`src/rtl/snake_game_sequencer.sv`:
```
// rtl/snake_game_sequencer.sv - snake game-flow sequencer (optional feature macro: SPEEDUP_EN)
module snake_game_sequencer #(
    parameter logic [24:0] TICK_BASE = 25'd30_000_000,
    parameter logic [24:0] TICK_MIN  = 25'd10_000_000,
    parameter logic [24:0] TICK_STEP = 25'd1_000_000,
    parameter logic [6:0]  MAX_SCORE = 7'd99
) (
    input  logic       clk,
    input  logic       reset,
    input  logic       start,
    input  logic       pause,
    input  logic       up,
    input  logic       down,
    input  logic       left,
    input  logic       right,
    input  logic       eat,
    input  logic       collide,
    input  logic       food_ack,
    output logic [1:0] state,
    output logic [1:0] dir,
    output logic       move_tick,
    output logic       grow,
    output logic       restart,
    output logic       food_req,
    output logic       game_over,
    output logic [6:0] score
);

    typedef enum logic [1:0] {
        IDLE  = 2'd0,
        PLAY  = 2'd1,
        PAUSE = 2'd2,
        OVER  = 2'd3
    } state_t;

    state_t      state_q;
    state_t      state_n;
    logic        start_d;
    logic        pause_d;
    logic        start_edge;
    logic        pause_edge;
    logic [24:0] counter;
    logic [24:0] period;
    logic        period_end;
    logic        eat_pending;
    logic [1:0]  pending_dir;
    logic        do_restart;
    logic        count_en;
    logic        tick_fire;
    logic        btn_valid;
    logic [1:0]  btn_dir;
    logic        dir_update;

    // Move period after a score change; 32-bit math so the subtraction clamps at TICK_MIN.
    function automatic logic [24:0] speed_period(input logic [6:0] s);
        logic [31:0] reduction;
        reduction = 32'(s) * 32'(TICK_STEP);
        if (reduction + 32'(TICK_MIN) >= 32'(TICK_BASE))
            return TICK_MIN;
        else
            return 25'(32'(TICK_BASE) - reduction);
    endfunction

    assign start_edge = start & ~start_d;
    assign pause_edge = pause & ~pause_d;
    assign period_end = (counter == period - 25'd1);
    assign state      = state_q;

    // Next-state and per-cycle control strobes; collide pre-empts a pending tick.
    always_comb begin
        state_n    = state_q;
        do_restart = 1'b0;
        count_en   = 1'b0;
        tick_fire  = 1'b0;
        case (state_q)
            IDLE: begin
                if (start_edge) begin
                    state_n    = PLAY;
                    do_restart = 1'b1;
                end
            end
            PLAY: begin
                if (collide) begin
                    state_n = OVER;
                end else begin
                    count_en  = 1'b1;
                    tick_fire = period_end;
                    if (pause_edge)
                        state_n = PAUSE;
                end
            end
            PAUSE: begin
                if (pause_edge)
                    state_n = PLAY;
            end
            OVER: begin
                if (start_edge) begin
                    state_n    = PLAY;
                    do_restart = 1'b1;
                end
            end
            default: state_n = IDLE;
        endcase
    end

    // Button priority up>down>left>right; reversing the committed direction is ignored.
    always_comb begin
        btn_valid = 1'b1;
        btn_dir   = 2'd0;
        if (up)
            btn_dir = 2'd1;
        else if (down)
            btn_dir = 2'd2;
        else if (left)
            btn_dir = 2'd3;
        else if (right)
            btn_dir = 2'd0;
        else
            btn_valid = 1'b0;
        dir_update = (state_q == PLAY) && btn_valid && (btn_dir != ~dir);
    end

    // Game state register.
    always_ff @(posedge clk) begin
        if (reset)
            state_q <= IDLE;
        else
            state_q <= state_n;
    end

    // Counter, direction, score, pulses and the food respawn handshake.
    always_ff @(posedge clk) begin
        if (reset) begin
            start_d     <= 1'b0;
            pause_d     <= 1'b0;
            counter     <= 25'd0;
            period      <= TICK_BASE;
            score       <= 7'd0;
            dir         <= 2'd0;
            pending_dir <= 2'd0;
            eat_pending <= 1'b0;
            move_tick   <= 1'b0;
            grow        <= 1'b0;
            restart     <= 1'b0;
            food_req    <= 1'b0;
            game_over   <= 1'b0;
        end else begin
            start_d   <= start;
            pause_d   <= pause;
            move_tick <= tick_fire;
            grow      <= tick_fire & eat_pending;
            restart   <= do_restart;
            game_over <= (state_n == OVER);

            // A fresh grow re-arms the request even if an old one is being acked.
            if (grow)
                food_req <= 1'b1;
            else if (food_req && food_ack)
                food_req <= 1'b0;

            if (do_restart) begin
                counter     <= 25'd0;
                period      <= TICK_BASE;
                score       <= 7'd0;
                dir         <= 2'd0;
                pending_dir <= 2'd0;
                eat_pending <= 1'b0;
            end else begin
                if (count_en)
                    counter <= tick_fire ? 25'd0 : counter + 25'd1;

                if (tick_fire)
                    dir <= pending_dir;

                if (tick_fire && eat_pending) begin
                    eat_pending <= 1'b0;
                    if (score != MAX_SCORE) begin
                        score <= score + 7'd1;
`ifdef SPEEDUP_EN
                        period <= speed_period(score + 7'd1);
`else
                        period <= TICK_BASE;
`endif
                    end
                end else if (eat && !food_req) begin
                    eat_pending <= 1'b1;
                end

                if (dir_update)
                    pending_dir <= btn_dir;
            end
        end
    end

endmodule

```
`config.mk`:
```
export PLATFORM = ihp-sg13g2
export DESIGN_NAME = snake_game_sequencer
export DESIGN_NICKNAME = d
export VERILOG_FILES = /design/src/rtl/snake_game_sequencer.sv
export SDC_FILE = /design/constraint.sdc
export NUM_CORES = 1
export LEC_CHECK = 0
export BUFFER_PORTS_ARGS = -buffer_cell sg13g2_buf_2
export CELL_PAD_IN_SITES_DETAIL_PLACEMENT = 2
export CELL_PAD_IN_SITES_GLOBAL_PLACEMENT = 2
export CORE_MARGIN = 18
export CORE_UTILIZATION = 36
export DETAILED_ROUTE_END_ITERATION = 7
export GPL_TIMING_DRIVEN = 0
export PLACE_DENSITY = 0.85
export SLEW_MARGIN = 20
export SYNTH_ARGS = -nofsm -noshare
export SYNTH_HDL_FRONTEND = slang
export SYNTH_SLANG_ARGS = --single-unit
```
`constraint.sdc`:
```
create_clock -name clk -period 1.1 [get_ports clk]
set_input_delay 0.165 -clock clk [delete_from_list [all_inputs] [get_ports clk]]
set_output_delay 0.165 -clock clk [all_outputs]
set_load 0.05 [all_outputs]
```
==> flow_metrics.py, run 1 <==
metrics = {
    "cells_and_area": {
        "final_cell_area_um2": 6250,
        "layout.nets": 415,
        "layout-area-overhead-vs-synth_pct": 45.0,
        "post-route-util": 0.542,
        "drive_above_1_share": 0.313,
        "antenna-diode-count": 0,
        "n_fill_cell": 707,
    },
    "sta": {
        "slew_worst_pin_ns": 0.247,
        "period_needed_ns": 1.43,
        "finalHoldViolCount": 0,
        "final_min_period_over_clock_period": 1.30,
        "post-route-worst-setup-slack_ns": -0.326,
        "maxSlewHeadroom": 0.902,
        "rsz0062_at_grt": "true",
        "slew_violations": 0,
        "fanout_violations": 0,
        "report.final.setup_viol": 40,
        "finClkSkew_ns": 0.0130,
        "max_freq_mhz": 701,
    },
    "placed_design": {
        "placed_area_um2": 4990,
        "gp_congestion": 0.481,
        "placement.io_buffers": 25,
        "hpwlAfterDp_um": 6400,
    },
    "drt": {
        "wl_metal3_um": 4830,
        "first_pass_iters": 4,
        "detail-route-antenna-nets": 0,
        "vias_per_cell": 6.05,
        "route.layer.metal2.wl_um": 8260,
        "drc": 0,
        "num_vias": 2475,
        "per_cell_routed_wire_length_um": 34.4,
        "wl_metal4_um": 997,
        "drt_first_iter_violations": 206,
        "finalWirelength_um": 14100,
    },
    "pwr": {
        "combPwrFrac": 0.098,
        "power_switching_share": 0.185,
        "clock_power_share": 0.233,
        "sequentialPowerShare": 0.669,
        "power.static_leakage_nw": 360,
        "switching_power_w": 0.000637,
        "cellPowerDensity_nw_per_um2": 551,
        "vdd.ir_drop.worst_mv": 14.2,
        "internal_power_w": 0.00280,
    },
    "worst_hold_path": {
        "hold-path-endpoint": "start_d",
        "hold-path-cell-count": 2,
        "hold_path_class": "input port to flip-flop",
        "holdCritStartpoint": "start",
    },
    "synth": {
        "synthDominantCellAreaShare": 0.523,
        "ys_top_cells_by_area": "dfrbpq_1, xnor2_1, nor2_1",
        "synth_flop_cell": "dfrbpq_1",
        "netlist_top_cells_count": "dfrbpq_1, nor2_1, xnor2_1",
        "avgSynthCellArea_um2": 17.0,
        "netlist_instances": 253,
        "mapped_cell_area_um2": 4310,
        "yosysWarnings": 1,
        "ys_types": 31,
        "yosysSeqAreaShare": 0.523,
        "synth_seq_cells": 46,
        "netlist.top_cell.by_area": "dfrbpq_1",
        "yosysMostFrequentCell": "dfrbpq_1",
    },
    "die": {
        "taps_inserted": 0,
        "pin_count": 27,
        "vertical_die_dimension_um": 145,
        "initial_utilization": 0.373,
        "coreArea_um2": 11500,
        "cell_row_count": 28,
        "area_enclosed_by_the_die_boundary_um2": 21100,
        "floorplan.die.width_um": 145,
    },
    "clock_network": {
        "cts_hold_buf": 0,
        "library_cell_used_as_clock_root_buffer": "buf_4",
        "numCtsBuffers": 9,
        "cts_tree": "done",
        "clock_latency_reported_for_the_late_side_of_the_worst_skew_pair_ns": 0.24,
        "numClockSinks": 46,
        "h-tree-depth": 3,
        "cts_buffer_depth": 2,
        "clkSlewWorstSetupHoldPaths_ns": 0.06,
    },
    "outcome": {
        "failed_checks": "negative setup slack",
        "status": "finished, violations left",
    },
    "global_route": {
        "global_route_usage_over_all_layers": 0.0775,
        "grt_pass1_wl_um": 18300,
        "via_count_of_the_first_global_routing_pass": 2530,
        "largest_net_degree_at_the_start_of_global_routing": 9,
        "antenna_found_initial": 0,
        "gr-total-overflow": 0,
    },
    "critical_path": {
        "worst_r2r_endpoint": "score[5]",
        "reg2reg_setup_slack_ns": -0.33,
        "crit_type": "flip-flop to flip-flop",
        "path_max_fanout": 7,
        "req_time_crit_path_ns": 1.22,
        "critical_path.endpoint_type": "flip-flop",
        "cpMaxStageDelayCell": "dfrbpq_2",
        "critical_path.cell_chain": "buf_8 -> or2_1 -> nor4_2 -> nand3b_1 -> buf_4 -> buf_8 -> buf_16 -> buf_2 -> o21ai_1 -> a21oi_1",
        "startpoint_type_of_the_worst_setup_path": "flip-flop",
        "rr_startpoint": "state[1]",
        "timing.critical_path.mode_cell": "buf_8",
        "critPathMaxStageDelay_ns": 0.21,
        "r2r.worst_path.cells": 10,
        "data_arrival_time_at_the_worst_slack_endpoint_ns": 1.54,
    },
    "job": {
        "maxCapViolations": 0,
    },
}
==> critical path, delay by kind of cell (launching register included) <==
family                 cells  cell delay, ns
AOI/OAI and AO/OA          2            0.20
DFF                        1            0.21
and+or+nand+nor            3            0.46
buffers and inverters      5            0.45
==> logic make-up (layout without fill, tap and decap cells) <==
kind of cell	after synthesis	after routing	synth area share
other cells	1	46	0.00169
buf+inv	22	133	0.0354
mux	1	1	0.00421
simple gates	128	128	0.281
xor+xnor	25	25	0.0843
flops	46	46	0.523
compound gates	30	30	0.0704
==> what timing repair did <==
item,in CTS,in global routing
setup endpoints to repair,39,38
pin swaps,45,47
setup buffers,39,29
gates resized for setup,73,40
==> state kept, by name (all words and copies together), names as in the netlist <==
name,cells
grow,1
eat_pending,1
score,7
dir,2
food_req,1
pause_d,1
start_d,1
restart,1
counter,25
state,2
pending_dir,2
game_over,1
move_tick,1
==> layer usage <==
layer | GRT usage | up-vias | part of all wire
Metal3 | 0.101 | 87 | 0.34
Metal1 | - | 1166 | -
Metal4 | 0.00218 | 0 | 0.071
Metal5 | 0 | - | 0
Metal2 | 0.223 | 1222 | 0.59
==> layout make-up <==
type | count | area, um2 | area share
multi-input combinational | 184 | 2110 | 0.338
clock buffer | 14 | 167 | 0.0267
tie | 46 | 334 | 0.0535
sequential | 46 | 2280 | 0.365
buffer | 6 | 114 | 0.0183
timing repair buffer | 98 | 1160 | 0.185
clock inverter | 2 | 10.9 | 0.00174
inverter | 13 | 70.8 | 0.0113
==> per-stage QoR <==
step	setup slack, ns	TNS (ns)	instances	hold slack, ns	power [W]
after floorplan	-0.117	-1.73	298	0.255	0.00244
final	-0.326	-7.56	409	0.0759	0.00344
after global placement	-0.244	-6.56	323	0.275	0.00249
after detailed placement	-0.578	-17.65	333	0.283	0.00251
after CTS	-0.153	-2.80	385	0.0563	0.00334
after global routing	-0.415	-10.44	409	0.0518	0.00356
==> cells in the final DEF (no fill, tap or decap), types with 6 or more instances in the layout <==
cell and count:
nand2_1 11, tiehi 46, nor4_2 8, nand4_1 9, xor2_1 6, buf_4 14
nand3_1 8, buf_1 51, nor3_2 6, buf_8 14, xnor2_1 19, inv_1 15
o21ai_1 8, or3_1 7, a21oi_1 10, nor2b_1 7, nor2_2 21, dfrbpq_1 30
dfrbpq_2 16, buf_2 34, nor2_1 16
==> power groups by stage <==
stage               logic [W]  registers, W  clock network (W)
finish               0.000338       0.00230           0.000801
global route         0.000363       0.00230           0.000894
CTS                  0.000252       0.00230           0.000791
detailed placement   0.000179       0.00233                  0
global placement     0.000157       0.00234                  0
floorplan           0.0000944       0.00235                  0
==> worst max path at each step <==
stage,startpoint,endpoint,slack (ns)
after floorplan,state[0],counter[18],-0.12
after global placement,state[1],counter[18],-0.24
after detailed placement,state[1],counter[18],-0.58
after CTS,counter[17],score[6],-0.15
after global routing,state[0],score[5],-0.42
final,state[1],score[5],-0.33
Note: power is estimated with default switching activity, not from simulation.
==> inputs of run 2 (changes only) <==
--- a/config.mk
+++ b/config.mk
@@ -6,4 +6,5 @@
 export NUM_CORES = 1
 export LEC_CHECK = 0
+export ABC_CLOCK_PERIOD_IN_PS = 1100
 export BUFFER_PORTS_ARGS = -buffer_cell sg13g2_buf_2
 export CELL_PAD_IN_SITES_DETAIL_PLACEMENT = 2
==> constraint.sdc (replaced) <==
create_clock -name clk -period 1.1 [get_ports clk]
set_input_delay 0.055 -clock clk [delete_from_list [all_inputs] [get_ports clk]]
set_output_delay 0.055 -clock clk [all_outputs]
set_load 0.05 [all_outputs]
==> run 2 against run 1 <==
  * Cell count rose by 0.49%
  * The flow still finishes with violations (negative setup slack)
  * First-iteration DRC count fell by 4.4%
  * Register-to-register slack improved by 0.04 ns
  * Sequential share of layout area fell by 0.88 points
  * Sequential power barely moved
  * Clock power rose by 4.0%
  * Critical path depth fell by 1
  * Via count fell by 1.3%
  * Critical path type unchanged
  * Non-clock buffer count rose by 2
==> flow_metrics.py, run 2 (synthesis gave the netlist of run 1 again) <==
metrics = {
    "outcome": {
        "status": "finished, violations left",
        "failed_checks": "negative setup slack",
    },
    "cells_and_area": {
        "mostFrequentLayoutCell": "buf_1",
        "n_fill_cell": 709,
        "final_cell_area_um2": 6390,
        "reg_top3": "counter: 25 flops, score: 7 flops",
        "antenna-diode-count": 0,
        "layout.nets": 417,
        "drive_above_1_share": 0.321,
        "register_area_um2": 2280,
        "layout-area-overhead-vs-synth_pct": 48.5,
        "most-common-layout-cells": "buf_1, tiehi, buf_2",
        "post-route-util": 0.554,
        "regMostFlops": "counter",
        "multiInputGateArea_um2": 2130,
        "largest_register_ff_count": 25,
    },
    "placed_design": {
        "gp_congestion": 0.481,
        "hpwlAfterDp_um": 6400,
        "placement.io_buffers": 25,
        "dpl_worst_slack_ns": -0.578,
        "placed_area_um2": 4990,
    },
    "global_route": {
        "gr-usage-metal3": 0.101,
        "globalRoutemetal2Util": 0.208,
        "grt_pass1_wl_um": 17500,
        "antenna_found_initial": 0,
        "gr-total-overflow": 0,
        "largest_net_degree_at_the_start_of_global_routing": 9,
        "grt_use_metal4": 0.00174,
        "global_route_usage_over_all_layers": 0.0740,
        "gr-max-usage-layer": "Metal2",
        "via_count_of_the_first_global_routing_pass": 2468,
    },
    "drt": {
        "finalWirelength_um": 14100,
        "per_cell_routed_wire_length_um": 34.3,
        "first_pass_iters": 4,
        "vias_per_cell": 5.94,
        "detail-route-antenna-nets": 0,
        "drt_first_iter_violations": 197,
        "num_vias": 2443,
        "drc": 0,
    },
    "critical_path": {
        "path_max_fanout": 6,
        "critical_path.cell_chain": "nand4_1 -> nor4_2 -> nand3b_1 -> buf_4 -> buf_8 -> buf_16 -> buf_4 -> nor2_2 -> and2_1",
        "cpMaxStageDelayCell": "nand4_1",
        "crit_type": "flip-flop to flip-flop",
        "r2r.worst_path.cells": 9,
        "reg2reg_setup_slack_ns": -0.29,
        "rr_startpoint": "counter[5]",
        "critical_path.endpoint_type": "flip-flop",
        "req_time_crit_path_ns": 1.23,
        "data_arrival_time_at_the_worst_slack_endpoint_ns": 1.52,
        "startpoint_type_of_the_worst_setup_path": "flip-flop",
        "cp-startpoint": "counter[5]",
        "worst_r2r_endpoint": "grow",
        "critPathMaxStageDelay_ns": 0.24,
        "timing.critical_path.mode_cell": "buf_4",
    },
    "sta": {
        "report.final.setup_viol": 39,
        "rsz0062_at_grt": "true",
        "post-route-worst-setup-slack_ns": -0.289,
        "final_min_period_over_clock_period": 1.26,
        "slew_worst_pin_ns": 0.242,
        "finalHoldViolCount": 0,
        "max_freq_mhz": 720,
        "final.setup.tns_ns": -7.39,
        "finClkSkew_ns": 0.0103,
        "maxSlewHeadroom": 0.904,
        "period_needed_ns": 1.39,
        "slew_violations": 0,
        "fanout_violations": 0,
    },
    "worst_hold_path": {
        "hold-path-endpoint": "food_req",
        "holdCritStartpoint": "food_ack",
        "hold-path-cell-count": 4,
        "hold_path_class": "input port to flip-flop",
    },
    "clock_network": {
        "numClockSinks": 46,
        "library_cell_used_as_clock_root_buffer": "buf_4",
        "numCtsBuffers": 9,
        "cts_tree": "done",
        "clkSlewWorstSetupHoldPaths_ns": 0.06,
        "h-tree-depth": 3,
        "cts_buffer_depth": 2,
        "clock_latency_reported_for_the_late_side_of_the_worst_skew_pair_ns": 0.24,
    },
    "pwr": {
        "power.static_leakage_nw": 351,
        "vdd.ir_drop.worst_mv": 10.8,
        "cellPowerDensity_nw_per_um2": 551,
    },
    "die": {
        "cell_row_count": 28,
        "taps_inserted": 0,
        "floorplan.die.width_um": 145,
        "pin_count": 27,
        "initial_utilization": 0.373,
        "area_enclosed_by_the_die_boundary_um2": 21100,
        "vertical_die_dimension_um": 145,
        "coreArea_um2": 11500,
    },
    "job": {
        "maxCapViolations": 0,
    },
}
run 2: cell count changes in the layout (fill, tap and decap cells not counted), sizes merged:
cell         change
buf              -2
dlygate4sd3      +4
run 2: worst max path at each step:
stage / end / depth (start not counted)
floorplan: counter[18] / 6
global placement: counter[18] / 6
detailed placement: counter[18] / 8
CTS: score[6] / 7
global route: score[5] / 9
finish: grow / 9
run 2: worst max-delay path, delay by kind of cell (launching register included):
family	cells	cell delay, ns
AND/OR/NAND/NOR	5	0.71
flip-flops	1	0.22
buffers and inverters	4	0.34
run 2: report_power, final:
group / internal, W / total (W) / switching, W
Clock: 0.000359 / 0.000833 / 0.000474
Combinational: 0.000203 / 0.000393 / 0.000190
Sequential: 0.00228 / 0.00230 / 0.0000158
run 2: layer usage:
metal	share of wire	wire length, um
Metal2	0.62	8750
Metal5	0	0
Metal4	0.031	443
Metal3	0.35	4890
run 2: cell type report:
type / count / area share
multi-input cells: 184 / 0.333
tie cells: 46 / 0.0522
plain buffers: 6 / 0.0236
flip-flops and latches: 46 / 0.357
clock inverters: 2 / 0.00170
repair buffers: 100 / 0.196
clock buffers: 14 / 0.0261
inverters: 13 / 0.0111
run 2: metrics by stage:
stage / std cells / power, W / hold WS (ns)
3_5_place_dp: 333 / 0.00251 / 0.202
3_3_place_gp: 323 / 0.00249 / 0.216
5_1_grt: 411 / 0.00362 / 0.0463
6_report: 411 / 0.00353 / 0.0538
2_1_floorplan: 298 / 0.00244 / 0.145
4_1_cts: 388 / 0.00335 / 0.00360
run 2: timing repair:
action                                  CTS  global route
cloned                                    0             0
hold buffers                              3             1
resized for setup                        73            46
endpoints found under the hold margin     3             1
setup buffers                            39            28
pin swaps                                45            37
endpoints found under the setup margin   39            38
==> inputs of run 3 (changes only) <==
- SKIP_CTS_REPAIR_TIMING: default -> 1
==> run 3 against run 2 <==
  * The flow still finishes with violations (negative setup slack)
  * Die area did not move
  * Fmax fell by 0.14%
  * Cell count fell by 4.9%
  * Highest routed layer is now Metal5
  * Clock skew fell by 0.0050 ns
  * Largest cell class unchanged
  * Critical path depth fell by 1
  * Hold slack improved by 0.0059 ns
  * Sequential share of layout area rose by 3.1 points
  * Core utilization fell by 4.4 points
  * Sequential power barely moved
==> flow_metrics.py, run 3 (synthesis gave the netlist of run 1 again) <==
metrics = {
    "clock_network": {
        "clkSlewWorstSetupHoldPaths_ns": 0.05,
        "library_cell_used_as_clock_root_buffer": "buf_4",
        "numClockSinks": 46,
        "numCtsBuffers": 9,
        "h-tree-depth": 3,
        "cts_tree": "done",
        "clock_latency_reported_for_the_late_side_of_the_worst_skew_pair_ns": 0.24,
        "cts_buffer_depth": 2,
    },
    "cells_and_area": {
        "antenna-diode-count": 0,
        "final_cell_area_um2": 5890,
        "mostFrequentLayoutCell": "tiehi",
        "regMostFlops": "counter",
        "reg_top3": "counter: 25 flops, score: 7 flops",
        "drive_above_1_share": 0.258,
        "largest_register_ff_count": 25,
        "layout-area-overhead-vs-synth_pct": 36.7,
        "layout.nets": 397,
        "most-common-layout-cells": "tiehi, buf_1, nor2_1",
    },
    "global_route": {
        "via_count_of_the_first_global_routing_pass": 2162,
        "grt_pass1_wl_um": 13700,
        "antenna_found_initial": 0,
        "gr-total-overflow": 0,
        "global_route_usage_over_all_layers": 0.0569,
        "largest_net_degree_at_the_start_of_global_routing": 9,
    },
    "sta": {
        "slew_violations": 0,
        "post-route-worst-setup-slack_ns": -0.290,
        "max_freq_mhz": 719,
        "rsz0062_at_grt": "true",
        "final_min_period_over_clock_period": 1.26,
        "maxSlewHeadroom": 0.870,
        "slew_worst_pin_ns": 0.327,
        "fanout_violations": 0,
        "period_needed_ns": 1.39,
        "report.final.setup_viol": 31,
        "finClkSkew_ns": 0.00531,
        "finalHoldViolCount": 0,
        "finalHoldWorstSlack_ns": 0.0597,
    },
    "critical_path": {
        "rr_startpoint": "counter[3]",
        "startpoint_type_of_the_worst_setup_path": "flip-flop",
        "path_max_fanout": 7,
        "r2r.worst_path.cells": 8,
        "reg2reg_setup_slack_ns": -0.29,
        "worst_r2r_endpoint": "score[6]",
        "critical_path.endpoint_type": "flip-flop",
        "data_arrival_time_at_the_worst_slack_endpoint_ns": 1.51,
        "req_time_crit_path_ns": 1.22,
        "crit_type": "flip-flop to flip-flop",
    },
    "drt": {
        "num_vias": 2222,
        "per_cell_routed_wire_length_um": 27.2,
        "detail-route-antenna-nets": 0,
        "first_pass_iters": 4,
        "finalWirelength_um": 10700,
        "vias_per_cell": 5.68,
        "drc": 0,
        "drt_first_iter_violations": 98,
    },
    "outcome": {
        "status": "finished, violations left",
        "failed_checks": "negative setup slack",
    },
    "placed_design": {
        "placed_area_um2": 4990,
        "hpwlAfterDp_um": 6400,
        "gp_congestion": 0.481,
        "placement.io_buffers": 25,
    },
    "pwr": {
        "sequentialPowerShare": 0.688,
        "internal_power_w": 0.00276,
        "power_switching_share": 0.173,
        "switching_power_w": 0.000577,
        "power.total_w": 0.00334,
        "cellPowerDensity_nw_per_um2": 568,
        "combPwrFrac": 0.079,
        "vdd.ir_drop.worst_mv": 6.59,
        "clock_power_share": 0.233,
        "power.static_leakage_nw": 373,
    },
    "die": {
        "coreArea_um2": 11500,
        "vertical_die_dimension_um": 145,
        "area_enclosed_by_the_die_boundary_um2": 21100,
        "taps_inserted": 0,
        "floorplan.die.width_um": 145,
        "pin_count": 27,
        "initial_utilization": 0.373,
        "cell_row_count": 28,
    },
    "worst_hold_path": {
        "hold_path_class": "input port to flip-flop",
        "hold-path-cell-count": 3,
        "holdCritStartpoint": "left",
        "hold-path-endpoint": "pending_dir[0]",
    },
    "job": {
        "maxCapViolations": 0,
    },
}
[run 3: layout make-up]
class / instances / area [um2]
Multi-Input combinational cell: 184 / 2030
Tie cell: 46 / 334
Clock buffer: 14 / 167
Clock inverter: 2 / 10.9
Sequential cell: 46 / 2280
Fill cell: 736 / 5650
Buffer: 7 / 88.9
Inverter: 13 / 70.8
Timing Repair Buffer: 79 / 898
[run 3: power by group through the flow]
stage               sequential, W  combinational, W  clock (W)
global route              0.00230          0.000289   0.000876
floorplan                 0.00235         0.0000944          0
CTS                       0.00229          0.000182   0.000791
detailed placement        0.00233          0.000179          0
global placement          0.00234          0.000157          0
finish                    0.00230          0.000264   0.000777
[run 3: how the worst max path moves through the flow]
stage | start | to | slack [ns] | cells past startpoint
CTS | state[0] | counter[22] | -0.59 | 10
global route | counter[3] | score[6] | -0.43 | 8
floorplan | state[0] | counter[18] | -0.12 | 6
global placement | state[1] | counter[18] | -0.24 | 6
finish | counter[3] | score[6] | -0.29 | 8
detailed placement | state[1] | counter[18] | -0.58 | 8
[run 3: layer usage]
layer	part of all wire	vias to the layer above	routed length (um)	track usage
Metal2	0.60	1058	6360	0.149
Metal4	0.012	4	126	0
Metal1	-	1131	-	-
Metal5	0.0010	-	11	0
Metal3	0.39	29	4150	0.0864
[run 3: critical path, stage by stage (launching register included)]
cell      delay [ns]
dfrbpq_2        0.21
nand4_1         0.23
nor4_2          0.21
nand3b_1        0.16
buf_4           0.12
buf_8           0.08
buf_16          0.07
o21ai_1         0.09
a21oi_1         0.09
[run 3: stage by stage]
| stage | setup TNS (ns) | instances | utilization | setup WS (ns) |
|---|---|---|---|---|
| after floorplan | -1.73 | 298 | - | -0.117 |
| after CTS | -18.68 | 349 | 0.448 | -0.592 |
| after detailed placement | -17.65 | 333 | 0.433 | -0.578 |
| after global routing | -9.05 | 391 | 0.510 | -0.427 |
| final | -5.64 | 391 | 0.510 | -0.290 |
| after global placement | -6.29 | 323 | 0.426 | -0.244 |
